This run uses the ASAP7 PDK with modified .lib files. The gates' delay, capacitance and power values were changed, so the results differ from those of the original ASAP7. The other PDK files (.lef, .gds, wire RC) are unchanged.

--- src/rtl/heap_pq_pkg.sv ---
// ============================================================================
// heap_pq_pkg
// Command encodings, FSM states and tree-index helpers for the heap queue.
// Revision: 1.0
// ============================================================================
`default_nettype none

package heap_pq_pkg;

  localparam logic [1:0] OP_PUSH    = 2'b00;
  localparam logic [1:0] OP_POP     = 2'b01;
  localparam logic [1:0] OP_NOP     = 2'b10;
  localparam logic [1:0] OP_REPLACE = 2'b11;

  typedef enum logic [1:0] {
    ST_IDLE      = 2'd0,
    ST_SIFT_UP   = 2'd1,
    ST_SIFT_DOWN = 2'd2
  } pq_state_t;

  function automatic logic [31:0] parent_idx(input logic [31:0] idx);
    return (idx - 32'd1) >> 1;
  endfunction

  function automatic logic [31:0] left_idx(input logic [31:0] idx);
    return (idx << 1) + 32'd1;
  endfunction

endpackage

`default_nettype wire

--- src/rtl/heap_pq_better_sel.sv ---
// ============================================================================
// heap_pq_better_sel
// Picks the better of two children and flags whether it beats the parent.
// Revision: 1.0
// ============================================================================
`default_nettype none

module heap_pq_better_sel #(
  parameter int DATA_W   = 32,
  parameter int MIN_HEAP = 1
) (
  input  logic [DATA_W-1:0] parent_key_i,
  input  logic [DATA_W-1:0] left_key_i,
  input  logic [DATA_W-1:0] right_key_i,
  input  logic              left_vld_i,
  input  logic              right_vld_i,
  output logic              swap_o,
  output logic              sel_right_o
);

  logic [DATA_W-1:0] best_key;

  // Strict compare: equal keys never count as better, so ties never swap.
  function automatic logic better(input logic [DATA_W-1:0] a, input logic [DATA_W-1:0] b);
    return (MIN_HEAP != 0) ? (a < b) : (a > b);
  endfunction

  always_comb begin
    sel_right_o = right_vld_i && (!left_vld_i || better(right_key_i, left_key_i));
    best_key    = sel_right_o ? right_key_i : left_key_i;
    swap_o      = (left_vld_i || right_vld_i) && better(best_key, parent_key_i);
  end

endmodule

`default_nettype wire

--- src/rtl/heap_priority_queue.sv ---
// ============================================================================
// heap_priority_queue
// Binary-heap priority queue, one tree level of reordering per clock.
// Optional HEAP_PQ_PEEK_EN adds peek_valid/peek_data root-inspection ports.
// Revision: 1.0
// ============================================================================
`default_nettype none

module heap_priority_queue
  import heap_pq_pkg::*;
#(
  parameter int DATA_W   = 32,
  parameter int DEPTH    = 7,
  parameter int MIN_HEAP = 1
) (
  input  logic                       system1000,
  input  logic                       system1000_rst,
  input  logic                       cmd_valid,
  output logic                       cmd_ready,
  input  logic [1:0]                 cmd_op,
  input  logic [DATA_W-1:0]          cmd_data,
  output logic                       resp_valid,
  output logic [DATA_W-1:0]          resp_data,
  output logic [$clog2(DEPTH+1)-1:0] count,
  output logic                       empty,
  output logic                       full,
`ifdef HEAP_PQ_PEEK_EN
  output logic                       err,
  output logic                       peek_valid,
  output logic [DATA_W-1:0]          peek_data
`else
  output logic                       err
`endif
);

  localparam int IW = $clog2(DEPTH);
  localparam int CW = $clog2(DEPTH+1);

  pq_state_t         state_q, state_d;
  logic [CW-1:0]     count_q, count_d;
  logic [IW-1:0]     idx_q, idx_d;
  logic [DATA_W-1:0] heap_q [DEPTH];
  logic [DATA_W-1:0] heap_d [DEPTH];
  logic              resp_valid_q, resp_valid_d;
  logic [DATA_W-1:0] resp_data_q, resp_data_d;
  logic              err_q, err_d;

  logic [31:0]       w_l, w_r, w_b;
  logic [IW-1:0]     w_p, w_b_idx, w_tail, w_last;
  logic              w_l_vld, w_r_vld, w_b_inner;
  logic [DATA_W-1:0] w_l_key, w_r_key;
  logic              w_dn_swap, w_dn_sel_r, w_up_swap, w_up_sel_r;

  assign w_l     = left_idx(32'(idx_q));
  assign w_r     = w_l + 32'd1;
  assign w_p     = IW'(parent_idx(32'(idx_q)));
  assign w_l_vld = w_l < 32'(count_q);
  assign w_r_vld = w_r < 32'(count_q);
  assign w_l_key = (w_l < 32'(DEPTH)) ? heap_q[w_l[IW-1:0]] : '0;
  assign w_r_key = (w_r < 32'(DEPTH)) ? heap_q[w_r[IW-1:0]] : '0;
  assign w_b     = w_dn_sel_r ? w_r : w_l;
  assign w_b_idx = w_b[IW-1:0];
  // Finishing as soon as the moved key lands on a leaf (or the root) keeps
  // the busy time at floor(log2(DEPTH)) cycles.
  assign w_b_inner = left_idx(w_b) < 32'(count_q);
  assign w_tail  = IW'(count_q);
  assign w_last  = IW'(count_q - CW'(1));

  heap_pq_better_sel #(
    .DATA_W   (DATA_W),
    .MIN_HEAP (MIN_HEAP)
  ) u_sel_down (
    .parent_key_i (heap_q[idx_q]),
    .left_key_i   (w_l_key),
    .right_key_i  (w_r_key),
    .left_vld_i   (w_l_vld),
    .right_vld_i  (w_r_vld),
    .swap_o       (w_dn_swap),
    .sel_right_o  (w_dn_sel_r)
  );

  heap_pq_better_sel #(
    .DATA_W   (DATA_W),
    .MIN_HEAP (MIN_HEAP)
  ) u_sel_up (
    .parent_key_i (heap_q[w_p]),
    .left_key_i   (heap_q[idx_q]),
    .right_key_i  ('0),
    .left_vld_i   (1'b1),
    .right_vld_i  (1'b0),
    .swap_o       (w_up_swap),
    .sel_right_o  (w_up_sel_r)
  );

  always_comb begin
    state_d      = state_q;
    count_d      = count_q;
    idx_d        = idx_q;
    heap_d       = heap_q;
    resp_valid_d = 1'b0;
    resp_data_d  = resp_data_q;
    err_d        = 1'b0;
    case (state_q)
      ST_IDLE: begin
        if (cmd_valid) begin
          case (cmd_op)
            OP_PUSH: begin
              if (full) begin
                err_d = 1'b1;
              end else begin
                heap_d[w_tail] = cmd_data;
                idx_d          = w_tail;
                count_d        = count_q + CW'(1);
                if (count_q != '0) state_d = ST_SIFT_UP;
              end
            end
            OP_POP: begin
              if (empty) begin
                err_d = 1'b1;
              end else begin
                resp_data_d  = heap_q[0];
                resp_valid_d = 1'b1;
                heap_d[0]    = heap_q[w_last];
                count_d      = count_q - CW'(1);
                idx_d        = '0;
                if (count_q > CW'(2)) state_d = ST_SIFT_DOWN;
              end
            end
            OP_REPLACE: begin
              if (empty) begin
                err_d = 1'b1;
              end else begin
                resp_data_d  = heap_q[0];
                resp_valid_d = 1'b1;
                heap_d[0]    = cmd_data;
                idx_d        = '0;
                if (count_q > CW'(1)) state_d = ST_SIFT_DOWN;
              end
            end
            default: ;
          endcase
        end
      end
      ST_SIFT_UP: begin
        if (idx_q == '0 || !w_up_swap) begin
          state_d = ST_IDLE;
        end else begin
          heap_d[idx_q] = heap_q[w_p];
          heap_d[w_p]   = heap_q[idx_q];
          idx_d         = w_p;
          if (w_p == '0) state_d = ST_IDLE;
        end
      end
      ST_SIFT_DOWN: begin
        if (!w_dn_swap) begin
          state_d = ST_IDLE;
        end else begin
          heap_d[idx_q]   = heap_q[w_b_idx];
          heap_d[w_b_idx] = heap_q[idx_q];
          idx_d           = w_b_idx;
          if (!w_b_inner) state_d = ST_IDLE;
        end
      end
      default: state_d = ST_IDLE;
    endcase
  end

  always_ff @(posedge system1000 or posedge system1000_rst) begin
    if (system1000_rst) begin
      state_q      <= ST_IDLE;
      count_q      <= '0;
      idx_q        <= '0;
      resp_valid_q <= 1'b0;
      resp_data_q  <= '0;
      err_q        <= 1'b0;
    end else begin
      state_q      <= state_d;
      count_q      <= count_d;
      idx_q        <= idx_d;
      resp_valid_q <= resp_valid_d;
      resp_data_q  <= resp_data_d;
      err_q        <= err_d;
    end
  end

  // Storage needs no reset: count alone decides which entries are live.
  always_ff @(posedge system1000) begin
    heap_q <= heap_d;
  end

  assign cmd_ready  = (state_q == ST_IDLE);
  assign resp_valid = resp_valid_q;
  assign resp_data  = resp_data_q;
  assign count      = count_q;
  assign empty      = (count_q == '0);
  assign full       = (count_q == CW'(DEPTH));
  assign err        = err_q;

`ifdef HEAP_PQ_PEEK_EN
  assign peek_valid = (state_q == ST_IDLE) && !empty;
  assign peek_data  = peek_valid ? heap_q[0] : '0;
`endif

endmodule

`default_nettype wire

--- config.mk ---
export PLATFORM = asap7
export DESIGN_NAME = heap_priority_queue
export DESIGN_NICKNAME = d
export VERILOG_FILES = /design/src/rtl/heap_pq_pkg.sv /design/src/rtl/heap_pq_better_sel.sv /design/src/rtl/heap_priority_queue.sv
export SDC_FILE = /design/constraint.sdc
export NUM_CORES = 2
export LEC_CHECK = 0
export BC_NLDM_LIB_FILES = /design/modified/asap7sc7p5t_AO_RVT_FF_nldm_211120.lib /design/modified/asap7sc7p5t_INVBUF_RVT_FF_nldm_220122.lib /design/modified/asap7sc7p5t_OA_RVT_FF_nldm_211120.lib /design/modified/asap7sc7p5t_SIMPLE_RVT_FF_nldm_211120.lib /design/modified/asap7sc7p5t_SEQ_RVT_FF_nldm_220123.lib
export BUFFER_PORTS_ARGS = -buffer_cell BUFx2_ASAP7_75t_R
export CORE_MARGIN = 2
export CORE_UTILIZATION = 55
export CORNER = BC
export DETAILED_ROUTE_END_ITERATION = 8
export PLACE_DENSITY = 0.75
export SLEW_MARGIN = 20
export SYNTH_ARGS = -nofsm -noshare
export SYNTH_HDL_FRONTEND = slang
export SYNTH_SLANG_ARGS = --single-unit
--- constraint.sdc ---
# times in ps, capacitances in fF
create_clock -name system1000 -period 1450 [get_ports system1000]
set_clock_uncertainty 20 [all_clocks]
set_input_delay 145 -clock system1000 [delete_from_list [all_inputs] [get_ports system1000]]
set_output_delay 145 -clock system1000 [all_outputs]
set_load 1 [all_outputs]
--- asap7_excerpts/config.mk ---
# From asap7/config.mk (excerpt)
# A value set with ?= is a default, which the design's own settings replace.
export DONT_USE_CELLS          = *x1p*_ASAP7* *xp*_ASAP7*
export DONT_USE_CELLS          += SDF* ICG*
export PLACE_DENSITY ?= 0.60
export MIN_ROUTING_LAYER       ?= M2
export MIN_CLK_ROUTING_LAYER   ?= M4
export MAX_ROUTING_LAYER       ?= M7
--- asap7_excerpts/tech.lef ---
# From asap7/lef/asap7_tech_1x_201209.lef (excerpt)
LAYER M1
  TYPE ROUTING ;
  DIRECTION VERTICAL ;
  PITCH 0.036 ;
  WIDTH 0.018 ;
END M1
LAYER M2
  TYPE ROUTING ;
  DIRECTION HORIZONTAL ;
  WIDTH 0.018 ;
  PITCH 0.045 0.036 ;
END M2
LAYER M3
  TYPE ROUTING ;
  DIRECTION VERTICAL ;
  PITCH 0.036 ;
  WIDTH 0.018 ;
END M3
LAYER M4
  TYPE ROUTING ;
  DIRECTION HORIZONTAL ;
  PITCH 0.048 ;
  WIDTH 0.024 ;
END M4
LAYER M5
  TYPE ROUTING ;
  DIRECTION VERTICAL ;
  PITCH 0.048 ;
  WIDTH 0.024 ;
END M5
LAYER M6
  TYPE ROUTING ;
  DIRECTION HORIZONTAL ;
  PITCH 0.064 ;
  WIDTH 0.032 ;
END M6
LAYER M7
  TYPE ROUTING ;
  DIRECTION VERTICAL ;
  PITCH 0.064 ;
  WIDTH 0.032 ;
  TYPE ROUTING ;
  DIRECTION VERTICAL ;
END M7
# From asap7/lef/asap7sc7p5t_28_R_1x_220121a.lef (excerpt)
SITE asap7sc7p5t
  CLASS CORE ;
  SIZE 0.054 BY 0.270 ;
END asap7sc7p5t
--- asap7_excerpts/setRC.tcl ---
# From asap7/setRC.tcl (excerpt)
# Resistance in kohm and capacitance in fF, per um of wire. Final timing uses extracted values instead.
set_layer_rc -layer M2 -resistance 4.62311E-02 -capacitance 1.84542E-01
set_layer_rc -layer M3 -resistance 3.63251E-02 -capacitance 1.53955E-01
set_layer_rc -layer M4 -resistance 2.03083E-02 -capacitance 1.89434E-01
set_layer_rc -layer M5 -resistance 1.93005E-02 -capacitance 1.71593E-01
set_layer_rc -layer M6 -resistance 1.18619E-02 -capacitance 1.76146E-01
set_layer_rc -layer M7 -resistance 1.25311E-02 -capacitance 1.47030E-01
set_wire_rc -signal -resistance 3.23151E-02 -capacitance 1.73323E-01
set_wire_rc -clock -resistance 5.13971E-02 -capacitance 1.44549E-01
--- asap7_excerpts/modified/cells.lib ---
/* modified .lib: these are not the original PDK's values */
/* Excerpt of the modified library that the flow read. Cells: for some kinds of gate, the type with
   the most instances after synthesis. Some cells of the worst setup path after synthesis are
   included. Delay tables are given for some arcs of that path, cut to the rows and columns near its
   slews and loads. Of an arc's conditions, only those that set its delay on the path are kept. The
   other tables are samples, cut to their first index points. Units and nominal conditions, the same
   in each file, are given once. Other cells, attributes and tables are omitted. */
/* /design/modified/asap7sc7p5t_AO_RVT_FF_nldm_211120.lib (modified) */
library (asap7sc7p5t_AO_RVT_FF_nldm_211120) {
  delay_model : table_lookup;
  capacitive_load_unit (1,ff);
  leakage_power_unit : "1pW";
  time_unit : "1ps";
  voltage_unit : "1V";
  nom_voltage : 0.77;
  lu_table_template (delay_template_7x7_x1) {
    variable_1 : input_net_transition;
    variable_2 : total_output_net_capacitance;
  }
  power_lut_template (power_template_7x7_x1) {
    variable_1 : input_transition_time;
    variable_2 : total_output_net_capacitance;
  }
  cell (AO21x1_ASAP7_75t_R) {
    area : 0.08748;
    leakage_power () {
      value : 36.9068;
    }
    pin (Y) {
      direction : output;
      function : "(A1 * A2) + (B)";
      timing () {
        related_pin : "A2";
        timing_sense : positive_unate;
        timing_type : combinational;
        cell_rise (delay_template_7x7_x1) {
          index_1 ("20, 40");
          index_2 ("0.72, 1.44, 2.88, 5.76");
          values ( \
            "25.5093, 29.2258, 35.7853, 48.0232", \
            "29.8283, 33.5235, 40.1808, 52.7189" \
          );
        }
      }
      internal_power () {
        related_pin : "B";
        when : "(!A1 * !A2)";
        rise_power (power_template_7x7_x1) {
          index_1 ("5, 10");
          index_2 ("0.72, 1.44, 2.88");
          values ( \
            "0.118335, 0.123902, 0.12873", \
            "0.112653, 0.117234, 0.122231" \
          );
        }
      }
    }
    pin (A1) {
      direction : input;
      capacitance : 0.80601;
      rise_capacitance : 0.80601;
      fall_capacitance : 0.795076;
    }
    pin (A2) {
      direction : input;
      capacitance : 0.824425;
      rise_capacitance : 0.824425;
      fall_capacitance : 0.824201;
    }
    pin (B) {
      direction : input;
      capacitance : 0.824802;
      rise_capacitance : 0.814863;
      fall_capacitance : 0.824802;
    }
  }
}
/* /design/modified/asap7sc7p5t_INVBUF_RVT_FF_nldm_220122.lib (modified) */
library (asap7sc7p5t_INVBUF_RVT_FF_nldm_211120) {
  lu_table_template (delay_template_7x7_x1) {
    variable_1 : input_net_transition;
    variable_2 : total_output_net_capacitance;
  }
  cell (BUFx2_ASAP7_75t_R) {
    area : 0.0729;
    leakage_power () {
      value : 48.708;
    }
    pin (Y) {
      direction : output;
      function : "A";
    }
    pin (A) {
      direction : input;
      capacitance : 0.634746;
      rise_capacitance : 0.634746;
      fall_capacitance : 0.634377;
    }
  }
  cell (BUFx3_ASAP7_75t_R) {
    area : 0.08748;
    pin (Y) {
      direction : output;
      function : "A";
      timing () {
        related_pin : "A";
        timing_sense : positive_unate;
        timing_type : combinational;
        cell_rise (delay_template_7x7_x1) {
          index_1 ("20, 40");
          index_2 ("5.76, 11.52, 23.04");
          values ( \
            "28.3482, 35.6653, 49.9648", \
            "33.4441, 40.8895, 55.1256" \
          );
        }
      }
    }
    pin (A) {
      direction : input;
      capacitance : 0.762864;
      rise_capacitance : 0.762703;
      fall_capacitance : 0.762864;
    }
  }
  cell (INVx1_ASAP7_75t_R) {
    area : 0.04374;
    leakage_power () {
      value : 15.9819;
    }
    pin (Y) {
      direction : output;
      function : "!A";
      timing () {
        related_pin : "A";
        timing_sense : negative_unate;
        timing_type : combinational;
        cell_rise (delay_template_7x7_x1) {
          index_1 ("5, 10, 20");
          index_2 ("0.72, 1.44");
          values ( \
            "5.5599, 7.67398", \
            "7.14212, 9.4742", \
            "9.38125, 12.479" \
          );
        }
      }
    }
    pin (A) {
      direction : input;
      capacitance : 0.629019;
      rise_capacitance : 0.628984;
      fall_capacitance : 0.629019;
    }
  }
}
/* /design/modified/asap7sc7p5t_OA_RVT_FF_nldm_211120.lib (modified) */
library (asap7sc7p5t_OA_RVT_FF_nldm_211120) {
  lu_table_template (delay_template_7x7_x1) {
    variable_1 : input_net_transition;
    variable_2 : total_output_net_capacitance;
  }
  power_lut_template (power_template_7x7_x1) {
    variable_1 : input_transition_time;
    variable_2 : total_output_net_capacitance;
  }
  cell (OA21x2_ASAP7_75t_R) {
    area : 0.10206;
    leakage_power () {
      value : 53.2769;
    }
    pin (Y) {
      direction : output;
      function : "(A1 * B) + (A2 * B)";
      timing () {
        related_pin : "B";
        timing_sense : positive_unate;
        timing_type : combinational;
        when : "(A1 * A2)";
        cell_fall (delay_template_7x7_x1) {
          index_1 ("10, 20");
          index_2 ("1.44, 2.88");
          values ( \
            "15.1247, 17.3268", \
            "18.3962, 20.6383" \
          );
        }
      }
      internal_power () {
        related_pin : "B";
        when : "(!A1 * A2)";
        rise_power (power_template_7x7_x1) {
          index_1 ("5, 10");
          index_2 ("1.44, 2.88, 5.76");
          values ( \
            "0.263109, 0.275285, 0.288853", \
            "0.255959, 0.267328, 0.281617" \
          );
        }
      }
    }
    pin (A1) {
      direction : input;
      capacitance : 0.8657;
      rise_capacitance : 0.854168;
      fall_capacitance : 0.8657;
    }
    pin (A2) {
      direction : input;
      capacitance : 0.907886;
      rise_capacitance : 0.907886;
      fall_capacitance : 0.907789;
    }
    pin (B) {
      direction : input;
      capacitance : 0.890849;
      rise_capacitance : 0.890849;
      fall_capacitance : 0.880953;
    }
  }
}
/* /design/modified/asap7sc7p5t_SIMPLE_RVT_FF_nldm_211120.lib (modified) */
library (asap7sc7p5t_SIMPLE_RVT_FF_nldm_250407) {
  lu_table_template (delay_template_7x7) {
    variable_1 : input_net_transition;
    variable_2 : total_output_net_capacitance;
  }
  cell (AND2x2_ASAP7_75t_R) {
    area : 0.08748;
    cell_leakage_power : 41.1253;
    leakage_power () {
      value : 41.1253;
    }
    pin (Y) {
      direction : output;
      function : "(A * B)";
    }
    pin (A) {
      direction : input;
      capacitance : 0.667322;
      rise_capacitance : 0.667322;
      fall_capacitance : 0.653998;
    }
    pin (B) {
      direction : input;
      capacitance : 0.680873;
      rise_capacitance : 0.679844;
      fall_capacitance : 0.680873;
    }
  }
  cell (AND5x1_ASAP7_75t_R) {
    area : 0.11664;
    pin (Y) {
      direction : output;
      function : "(A * B * C * D * E)";
      timing () {
        related_pin : "A";
        timing_sense : positive_unate;
        timing_type : combinational;
        cell_fall (delay_template_7x7) {
          index_1 ("10, 20, 40");
          index_2 ("5.76, 11.52");
          values ( \
            "28.6349, 42.8095", \
            "31.9143, 46.0873", \
            "36.7858, 50.9807" \
          );
        }
      }
    }
    pin (A) {
      direction : input;
      capacitance : 0.667622;
      rise_capacitance : 0.665419;
      fall_capacitance : 0.667622;
    }
    pin (B) {
      direction : input;
      capacitance : 0.614826;
      rise_capacitance : 0.614826;
      fall_capacitance : 0.602871;
    }
    pin (C) {
      direction : input;
      capacitance : 0.613159;
      rise_capacitance : 0.613159;
      fall_capacitance : 0.600139;
    }
    pin (D) {
      direction : input;
      capacitance : 0.612779;
      rise_capacitance : 0.612779;
      fall_capacitance : 0.599045;
    }
    pin (E) {
      direction : input;
      capacitance : 0.661278;
      rise_capacitance : 0.661278;
      fall_capacitance : 0.646518;
    }
  }
  cell (MAJx2_ASAP7_75t_R) {
    area : 0.13122;
    cell_leakage_power : 92.6681;
    leakage_power () {
      value : 92.6681;
    }
    pin (Y) {
      direction : output;
      function : "(A * B) + (A * C) + (B * C)";
      timing () {
        related_pin : "A";
        timing_sense : positive_unate;
        timing_type : combinational;
        cell_rise (delay_template_7x7) {
          index_1 ("5, 10");
          index_2 ("1.44, 2.88");
          values ( \
            "27.798, 32.0988", \
            "30.214, 34.5081" \
          );
        }
      }
    }
    pin (A) {
      direction : input;
      capacitance : 0.825111;
      rise_capacitance : 0.825111;
      fall_capacitance : 0.824729;
    }
    pin (B) {
      direction : input;
      capacitance : 1.56337;
      rise_capacitance : 1.54956;
      fall_capacitance : 1.56337;
    }
    pin (C) {
      direction : input;
      capacitance : 1.34632;
      rise_capacitance : 1.34314;
      fall_capacitance : 1.34632;
    }
  }
  cell (NAND2x1_ASAP7_75t_R) {
    area : 0.08748;
    cell_leakage_power : 54.0369;
    leakage_power () {
      value : 54.0369;
    }
    pin (Y) {
      direction : output;
      function : "(!A) + (!B)";
      timing () {
        related_pin : "B";
        timing_sense : negative_unate;
        timing_type : combinational;
        cell_rise (delay_template_7x7) {
          index_1 ("20, 40, 80");
          index_2 ("2.88, 5.76, 11.52");
          values ( \
            "21.9263, 31.7734, 51.1804", \
            "28.9546, 40.4959, 60.0112", \
            "38.9689, 54.2463, 77.5574" \
          );
        }
      }
    }
    pin (A) {
      direction : input;
      capacitance : 1.43504;
      rise_capacitance : 1.43504;
      fall_capacitance : 1.39026;
    }
    pin (B) {
      direction : input;
      capacitance : 1.43713;
      rise_capacitance : 1.43499;
      fall_capacitance : 1.43713;
    }
  }
  cell (NOR2x1_ASAP7_75t_R) {
    area : 0.08748;
    cell_leakage_power : 22.019;
    leakage_power () {
      value : 22.019;
    }
    pin (Y) {
      direction : output;
      function : "(!A * !B)";
      timing () {
        related_pin : "A";
        timing_sense : negative_unate;
        timing_type : combinational;
        cell_rise (delay_template_7x7) {
          index_1 ("5, 10");
          index_2 ("0.72, 1.44, 2.88");
          values ( \
            "10.7085, 13.6899, 19.5212", \
            "12.632, 15.7086, 21.569" \
          );
        }
      }
    }
    pin (A) {
      direction : input;
      capacitance : 1.10033;
      rise_capacitance : 1.06328;
      fall_capacitance : 1.10033;
    }
    pin (B) {
      direction : input;
      capacitance : 1.11523;
      rise_capacitance : 1.11523;
      fall_capacitance : 1.11325;
    }
  }
  cell (OR3x1_ASAP7_75t_R) {
    area : 0.08748;
    cell_leakage_power : 29.1227;
    leakage_power () {
      value : 29.1227;
    }
    pin (Y) {
      direction : output;
      function : "(A) + (B) + (C)";
    }
    pin (A) {
      direction : input;
      capacitance : 0.784434;
      rise_capacitance : 0.784434;
      fall_capacitance : 0.78296;
    }
    pin (B) {
      direction : input;
      capacitance : 0.735824;
      rise_capacitance : 0.721752;
      fall_capacitance : 0.735824;
    }
    pin (C) {
      direction : input;
      capacitance : 0.775522;
      rise_capacitance : 0.759796;
      fall_capacitance : 0.775522;
    }
  }
  cell (OR4x1_ASAP7_75t_R) {
    area : 0.10206;
    pin (Y) {
      direction : output;
      function : "(A) + (B) + (C) + (D)";
      timing () {
        related_pin : "B";
        timing_sense : positive_unate;
        timing_type : combinational;
        cell_fall (delay_template_7x7) {
          index_1 ("10, 20, 40, 80");
          index_2 ("1.44, 2.88, 5.76");
          values ( \
            "54.0201, 63.2341, 78.7573", \
            "58.2012, 67.4195, 82.9584", \
            "65.9658, 75.3236, 91.0728", \
            "77.9996, 87.5912, 103.66" \
          );
        }
      }
    }
    pin (A) {
      direction : input;
      capacitance : 0.788316;
      rise_capacitance : 0.788316;
      fall_capacitance : 0.786456;
    }
    pin (B) {
      direction : input;
      capacitance : 0.736374;
      rise_capacitance : 0.722573;
      fall_capacitance : 0.736374;
    }
    pin (C) {
      direction : input;
      capacitance : 0.734801;
      rise_capacitance : 0.719599;
      fall_capacitance : 0.734801;
    }
    pin (D) {
      direction : input;
      capacitance : 0.756532;
      rise_capacitance : 0.740004;
      fall_capacitance : 0.756532;
    }
  }
  cell (TIEHIx1_ASAP7_75t_R) {
    area : 0.04374;
    cell_leakage_power : 0.467017;
    leakage_power () {
      value : 0.467017;
    }
    pin (H) {
      direction : output;
      function : "1";
    }
  }
  cell (XNOR2x2_ASAP7_75t_R) {
    area : 0.16038;
    cell_leakage_power : 100.337;
    leakage_power () {
      value : 100.337;
    }
    pin (Y) {
      direction : output;
      function : "(A * B) + (!A * !B)";
      timing () {
        related_pin : "B";
        timing_sense : negative_unate;
        timing_type : combinational;
        when : "!A";
        cell_fall (delay_template_7x7) {
          index_1 ("20, 40");
          index_2 ("1.44, 2.88, 5.76");
          values ( \
            "46.4863, 50.839, 57.9958", \
            "50.9263, 55.2391, 62.3344" \
          );
        }
      }
    }
    pin (A) {
      direction : input;
      capacitance : 1.158;
      rise_capacitance : 1.15114;
      fall_capacitance : 1.158;
    }
    pin (B) {
      direction : input;
      capacitance : 1.08534;
      rise_capacitance : 1.08534;
      fall_capacitance : 0.982492;
    }
  }
}
/* /design/modified/asap7sc7p5t_SEQ_RVT_FF_nldm_220123.lib (modified) */
library (asap7sc7p5t_SEQ_RVT_FF_nldm_220123) {
  lu_table_template (delay_template_7x7) {
    variable_1 : input_net_transition;
    variable_2 : total_output_net_capacitance;
  }
  power_lut_template (passive_power_template_7x1) {
    variable_1 : input_transition_time;
  }
  cell (DFFASRHQNx1_ASAP7_75t_R) {
    area : 0.37908;
    pin (QN) {
      direction : output;
      function : "IQN";
      timing () {
        related_pin : "CLK";
        timing_sense : non_unate;
        timing_type : rising_edge;
        cell_fall (delay_template_7x7) {
          index_1 ("5, 10");
          index_2 ("2.88, 5.76, 11.52");
          values ( \
            "50.0296, 60.3372, 76.9605", \
            "51.6751, 61.9796, 78.6023" \
          );
        }
      }
    }
    pin (CLK) {
      direction : input;
      capacitance : 0.457868;
      rise_capacitance : 0.457868;
      fall_capacitance : 0.457692;
    }
    pin (D) {
      direction : input;
      capacitance : 0.56732;
      rise_capacitance : 0.56732;
      fall_capacitance : 0.564665;
    }
    pin (RESETN) {
      direction : input;
      capacitance : 0.730647;
      rise_capacitance : 0.730647;
      fall_capacitance : 0.728276;
    }
    pin (SETN) {
      direction : input;
      capacitance : 1.05966;
      rise_capacitance : 1.05752;
      fall_capacitance : 1.05966;
    }
    ff (IQN,IQNN) {
      clear : "!SETN";
      clocked_on : "CLK";
      next_state : "!D";
      preset : "!RESETN";
    }
  }
  cell (DFFHQNx1_ASAP7_75t_R) {
    area : 0.2916;
    leakage_power () {
      value : 88.9118;
    }
    pin (QN) {
      direction : output;
      function : "IQN";
    }
    pin (CLK) {
      direction : input;
      capacitance : 0.475029;
      rise_capacitance : 0.470879;
      fall_capacitance : 0.475029;
      internal_power () {
        when : "(!D * !QN)";
        fall_power (passive_power_template_7x1) {
          index_1 ("5, 10, 20");
          values ( \
            "0.729938, 0.724046, 0.718802" \
          );
        }
      }
    }
    pin (D) {
      direction : input;
      capacitance : 0.565429;
      rise_capacitance : 0.565429;
      fall_capacitance : 0.563523;
    }
    ff (IQN,IQNN) {
      clocked_on : "CLK";
      next_state : "!D";
    }
  }
}
The following results are with the modified .lib, not the original.
---- Word level (Yosys, flattened, before mapping) ----
Index checks and enable logic that the tools add are counted.
operators by class
  bitwise gates (word level) .............. 8
  div/mod/pow operators ................... 0
  shift-type cells ........................ 0
  equal/unequal tests ..................... 23
  $mul .................................... 0
  magnitude comparators ................... 21
  multiplexer cells ....................... 76
  $add $sub $neg .......................... 6
  reduce and logical (&&, ||, !) cells .... 26
operators by type and width
  kind                                                         count
  bitwise mux 224 bit                                          5
  2-to-1 mux 224 bit                                           4
  2-to-1 mux 32 bit                                            21
  one-hot mux 224 bit (3 select lines)                         1
  binary-select mux 32 bit (select 3 bit)                      6
  demux 32 bit (select 3 bit)                                  4
  2-to-1 mux 192 bit                                           1
  less-than comparator 32 bit                                  3
  one-hot mux 32 bit (3 select lines)                          1
  greater-or-equal comparator 4 bit (second input constant)    7
  NOT 3 -> 4 bit                                               7
  inequality test 3 bit (second input constant)                9
  2-to-1 mux 2 bit                                             11
  2-to-1 mux 3 bit                                             7
  less-than comparator 4 x 1 -> 1 bit (second input constant)  4
  inequality test 2 bit (second input constant)                6
  one-hot mux 2 bit (3 select lines)                           2
  one-hot mux 3 bit (2 select lines)                           2
  AND reduction 10 bit                                         1
  zero test 3 bit                                              3
  one-hot mux 3 bit (3 select lines)                           1
  adder 7 x 1 -> 8 bit (second input constant)                 1
  less-than comparator 8 x 3 -> 1 bit                          1
  2-to-1 mux 1 bit                                             8
  32 further kinds                                             44
word-level totals
  logic and storage cells ................. 173
  bits in read-only memories .............. 0
  register bits after elaboration ......... 266
  output and inout port bits .............. 40
  bits in latches ......................... 0
  memories kept ........................... 0
  RAM bits ................................ 0

---- Logic depth before layout (Yosys ltp) ----
  depth in word-level cells ............... 19
  mapped depth ............................ 27

---- Cells and area by module ----
From an unflattened synthesis, not the netlist that was laid out.
unflattened totals
  cell total of the unflattened synthesis .. 5,049
  area, all modules ....................... 580.488 µm²
modules (own cells, without submodules)
  module               cells each  area an instance (µm²)  times used
  heap_priority_queue  4,443       515.753                 1
  heap_pq_better_sel   303         32.368                  2

---- Worst setup path before layout ----
Ideal clock, no wire load.
  path kind ............................... register -> register
  from .................................... register idx_q[0]
  to ...................................... register heap_q[166] (netlist name)
  period minus slack after synthesis ...... 919.1 ps
  arrival time ............................ 890.3 ps
  stages on the path, launching flop included .. 23
  required time ........................... 1,421.2 ps
  slack ................................... 530.9 ps
  path through ............................ DFFASRHQNx1 BUFx3 BUFx3 AO21x1 AO32x1 XOR2x2 OR4x1 OR4x1 OR4x1 AO21x2 NAND2x1 BUFx3 AO21x1 XNOR2x2 AND5x1 AO221x1 AO21x1 AO21x1 BUFx3 BUFx3 BUFx2 OR3x1 OA21x2
on the way
  cells in the longest elaborated chain, start to end .. 19
  elaborated cells between the ends (all ways) .. 67
ends and longest elaborated chain
  element                                                               RTL line                    RTL
  start, declared                                                       heap_priority_queue.sv:41   logic [IW-1:0] idx_q, idx_d;
  start signal, assigned                                                heap_priority_queue.sv:179  idx_q <= idx_d;
  branches (longest 19 deep; another with less-than comparator 32 bit)  --
  end signal, assigned                                                  heap_priority_queue.sv:188  heap_q <= heap_d;
  end, declared                                                         heap_priority_queue.sv:42   logic [DATA_W-1:0] heap_q [DEPTH];
Parallel ways; which one is timed is not known. The select of a mux whose other input is x is not followed.
A chain may end at the register's enable or synchronous reset.

---- Final worst setup path ----
  from .................................... register idx_q[0]
  to ...................................... register heap_q[75] (netlist name)
Same word-level chain as after synthesis.

---- Use of the excerpt's cells after synthesis ----
cells by type
  library cell                   count  area (µm²)
  AO21x1                         539    47.152
  BUFx2                          500    36.450
  OA21x2                         410    41.845
  NAND2x1                        369    32.280
  AND2x2                         344    30.093
  INVx1                          328    14.347
  OR3x1                          286    25.019
  DFFHQNx1                       224    65.318
  NOR2x1                         81     7.086
  BUFx3                          53     4.636
  DFFASRHQNx1                    42     15.921
  OR4x1                          25     2.552
  XNOR2x2                        22     3.528
  MAJx2                          16     2.100
  AND5x1                         11     1.283
  TIEHIx1                        1      0.044
  types not in the excerpt (35)  1,419  189.992
  all cells                      4,670  519.646

---- Slew, load and delay along the worst setup path after synthesis ----
Ideal clock, no wire load.
start of the path
  path kind ............................... register -> register
  launch clock arrival .................... 0.0 ps
arc by arc
  library cell  arc        edge in and out  input slew (ps)  fanout  load capacitance (fF)  arc delay (ps)
  DFFASRHQNx1   CLK -> QN  rise -> fall     0.0              4       3.76                   51.5
  BUFx3         A -> Y     fall -> fall     33.2             10      9.67                   38.5
  BUFx3         A -> Y     fall -> fall     27.3             10      8.79                   35.4
  AO21x1        A2 -> Y    fall -> fall     25.1             1       0.57                   28.7
  AO32x1        B2 -> Y    fall -> fall     11.0             3       2.73                   46.2
  XOR2x2        A -> Y     fall -> fall     29.1             2       1.48                   43.7
  OR4x1         A -> Y     fall -> fall     16.3             2       1.47                   53.8
  OR4x1         B -> Y     fall -> fall     27.3             2       1.65                   62.4
  OR4x1         A -> Y     fall -> fall     30.0             2       2.44                   66.8
  AO21x2        B -> Y     fall -> fall     36.9             4       4.15                   46.6
  NAND2x1       B -> Y     fall -> rise     24.3             5       4.06                   27.6
  BUFx3         A -> Y     rise -> rise     39.2             10      9.44                   38.0
  AO21x1        A2 -> Y    rise -> rise     31.2             2       1.77                   33.1
  XNOR2x2       B -> Y     rise -> fall     23.2             2       1.44                   47.2
  AND5x1        A -> Y     fall -> fall     14.9             1       0.74                   17.9
  AO221x1       B1 -> Y    fall -> fall     7.5              1       0.80                   31.7
  AO21x1        A1 -> Y    fall -> fall     14.7             2       1.59                   31.5
  AO21x1        A1 -> Y    fall -> fall     18.5             1       0.76                   29.3
  BUFx3         A -> Y     fall -> fall     12.2             6       5.72                   26.1
  BUFx3         A -> Y     fall -> fall     17.7             10      7.50                   30.5
  BUFx2         A -> Y     fall -> fall     21.8             10      7.83                   37.7
  OR3x1         A -> Y     fall -> fall     31.2             1       0.88                   49.3
  OA21x2        B -> Y     fall -> fall     19.3             1       0.56                   16.8
at the end point
  arrival time ............................ 890.3 ps
  required time ........................... 1,421.2 ps
  slack ................................... 530.9 ps

The following results are with the modified .lib, not the original.
==> flow_summary.json <==
{
  "cp-end-kind": "flop",
  "wl_m2_um": 4995,
  "top_level_ports": 77,
  "clockBufferDepth": 3,
  "dieHeight_um": 34.74,
  "synthSimpleGateAreaFrac_pct": 23.44,
  "routabilityCongestion": 0.6730,
  "cts_buffers": 16,
  "path_cells": "BUFx6f -> AND2x2 -> AOI221x1 -> XOR2x2 -> OR4x1 -> OR4x1 -> OR4x1 -> AO21x2 -> NAND2x2 -> BUFx6f -> OA21x2 -> AND4x1 -> AND4x1 -> AO221x1 -> OA21x2 -> AO21x2 -> BUFx3 -> NOR2x2 -> BUFx3 -> AOI21x1",
  "synth.most_common_cell": "AO21x1",
  "path_clk_slew_ps": 21,
  "regArea_um2": 81.24,
  "grtUsagem2_pct": 38.54,
  "relSlewSlack_pct": 13.40,
  "wl_m4_um": 4797,
  "start_util_pct": 55.53,
  "yosys_warnings": 1,
  "dieWidth_um": 34.74,
  "postRouteAntennaNets": 0,
  "max_freq_mhz": 702.5,
  "fin_crit_ps": 1423,
  "path_class": "reg2reg",
  "vias": 51900,
  "worst_pin_slew_ps": 277.1,
  "async_flop_share_pct": 15.79,
  "setup.worst_path.start_class": "flop",
  "rows": 113,
  "ctsHoldBuffers": 0,
  "cts-root-buf": "BUFx8",
  "core_area_um2": 935.8,
  "nets": 4382,
  "synth_xor_area_share_pct": 0.8950,
  "avgViaCountPerCell": 11.19,
  "synth_largest_area_cell": "DFFHQNx1",
  "synth_area_per_cell_um2": 0.1113,
  "grt_pass1_wl_um": 27840,
  "cts_tree": "built",
  "synth_compound_area_share_pct": 48.37,
  "clkLatencyLatePin_ps": 108,
  "yosysSeqAreaShare_pct": 15.63,
  "dr.first_iter.drc_count": 1980,
  "cts_resized": 0,
  "cpMaxStageDelayCell": "AOI221x1",
  "final_core_utilization_pct": 54.57,
  "maxSlewViolCount": 0,
  "clock-sinks": 266,
  "drc": 0,
  "synthTopCellsByCount": "539 x AO21x1, 500 x BUFx2, 410 x OA21x2",
  "synthDistinctLibCells": 51,
  "m3_usage_pct": 36.21,
  "dp_hpwl_um": 12470,
  "finalWirelength_um": 20480,
  "busiest_layer": "M2",
  "rsz0062_at_grt": "no",
  "cp.required_ps": 1515,
  "wl_m3_um": 8873,
  "grt_max_degree": 85,
  "h-tree-depth": 1,
  "use_m4_pct": 10.92,
  "die_area_mm2": 0.001207,
  "crit_top_cell": "OR4x1",
  "crit_arrival_ps": 1489,
  "drt-pass1-iter-count": 5,
  "synth_comb_area_leader": "compound AO/OA/AOI/OAI gates",
  "port_buffers": 76,
  "cp_max_fo": 59,
  "fillers": 5003,
  "drv_cap": 0,
  "finalCritPeriodShare_pct": 98.17,
  "hold_viol_final": 0,
  "area_delta_synth_final_pct": -1.734,
  "postCtsSetupBuffers": 0,
  "grt_usage_pct": 19.14,
  "grt_pass1_vias": 42980,
  "setup_viol": 0,
  "synth_fa_ha_area_share_pct": 0.4040,
  "synth_flop_cell": "DFFHQNx1",
  "multiInputGateArea_um2": 381.3,
  "grt_overflow_total": 0,
  "fin_tns_setup_ps": 0,
  "netlist_instances": 4670,
  "synth_area_leaders": "DFFHQNx1 13%, AO21x1 9.1%, OA21x2 8.1%",
  "antenna_cells": 0,
  "synth.top_cell.area_share_pct": 12.57,
  "wl_per_cell_um": 4.415,
  "drive_gt1_share_pct": 39.63,
  "max_stage_delay_ps": 118,
  "min_path_type": "reg2reg",
  "netlist_area_um2": 519.6,
  "ys_seq_elements": 266,
  "status": "finished, final reports clean"
}
-- path summary, 6_finish.rpt --
path	depth (start not counted)	to	startpoint	slack [ps]
max	20	heap_q[75]	idx_q[0]	27
min	2	resp_data[29]	resp_data[29]	34
max reg2reg	20	heap_q[75]	idx_q[0]	27
min reg2reg	2	resp_data[29]	resp_data[29]	34
max in group asynchronous	3	resp_data[7]	system1000_rst	1301
min in group asynchronous	3	resp_data[27]	system1000_rst	60
-- layout make-up --
cell class / instances / area share (%)
Clock buffer: 18 / 1.005
Timing Repair Buffer: 189 / 3.472
Clock inverter: 10 / 0.1399
Inverter: 328 / 2.824
Sequential cell: 266 / 15.91
Tie cell: 42 / 0.3598
Tap cell: 283 / 1.616
Multi-Input combinational cell: 3502 / 74.67
-- placed cells by master, fill, tap and decap left out, types with 22 or more instances in the layout --
| cell type | synthesis | routed |
|---|---|---|
| AOI21x1 | 124 | 124 |
| NOR2x1 | 81 | 79 |
| AND3x1 | 137 | 131 |
| AO222x2 | 108 | 108 |
| BUFx2 | 500 | 76 |
| OR4x1 | 25 | 25 |
| AO21x1 | 539 | 536 |
| OA211x2 | 324 | 324 |
| AO32x1 | 36 | 36 |
| OR2x2 | 76 | 76 |
| OR3x1 | 286 | 277 |
| XNOR2x2 | 22 | 22 |
| INVx1 | 328 | 325 |
| TIEHIx1 | 1 | 42 |
| DFFASRHQNx1 | 42 | 42 |
| NAND2x1 | 369 | 361 |
| AO221x1 | 87 | 83 |
| OAI21x1 | 63 | 63 |
| OA222x2 | 89 | 89 |
| OAI22x1 | 94 | 94 |
| BUFx6f | 5 | 29 |
| AND2x2 | 344 | 343 |
| DFFHQNx1 | 224 | 224 |
| AOI211x1 | 116 | 116 |
| BUFx3 | 53 | 81 |
| OA22x2 | 39 | 39 |
| OA21x2 | 410 | 410 |
-- flip-flops by register name, indices dropped and copies added (netlist names) --
name	flops
resp_data	32
state_q	2
resp_valid	1
count	3
idx_q	3
heap_q	224
err	1
-- cells by family (layout without fill, tap and decap cells) --
logic type | after synthesis | after routing
compound gates | 2090 | 2090
fa+ha+maj | 16 | 16
other cells | 1 | 42
buf+inv | 901 | 545
xor+xnor | 29 | 29
flops | 266 | 266
simple gates | 1367 | 1367
-- per-stage QoR --
step	hold slack, ps	area [um^2]	setup slack [ps]	cells
after floorplan	34.50	521.4	530.9	4711
after global placement	33.25	502.7	53.66	4599
after detailed placement	33.47	503.5	88.73	4604
after CTS	34.11	509.3	76.02	4632
after global routing	34.84	510.6	21.81	4638
final	33.82	510.6	26.52	4638
-- per-layer routing --
layer,vias to the layer above,share of wire (%)
M5,157,7.8
M2,26290,24
M6,26,0.76
M7,-,0.25
M3,7335,43
M1,16590,-
M4,1508,23
-- critical path: cells and delay by family, from the launching register on --
| family | cells | cell delay (ps) |
|---|---|---|
| simple gates | 8 | 484 |
| compound gates | 7 | 393 |
| buf+inv | 4 | 268 |
| xor+xnor | 1 | 77 |
| flops | 1 | 68 |
Power is left out: the tool's default activity adds up to more than one toggle a clock period on the data nets, which glitch-free logic cannot reach.
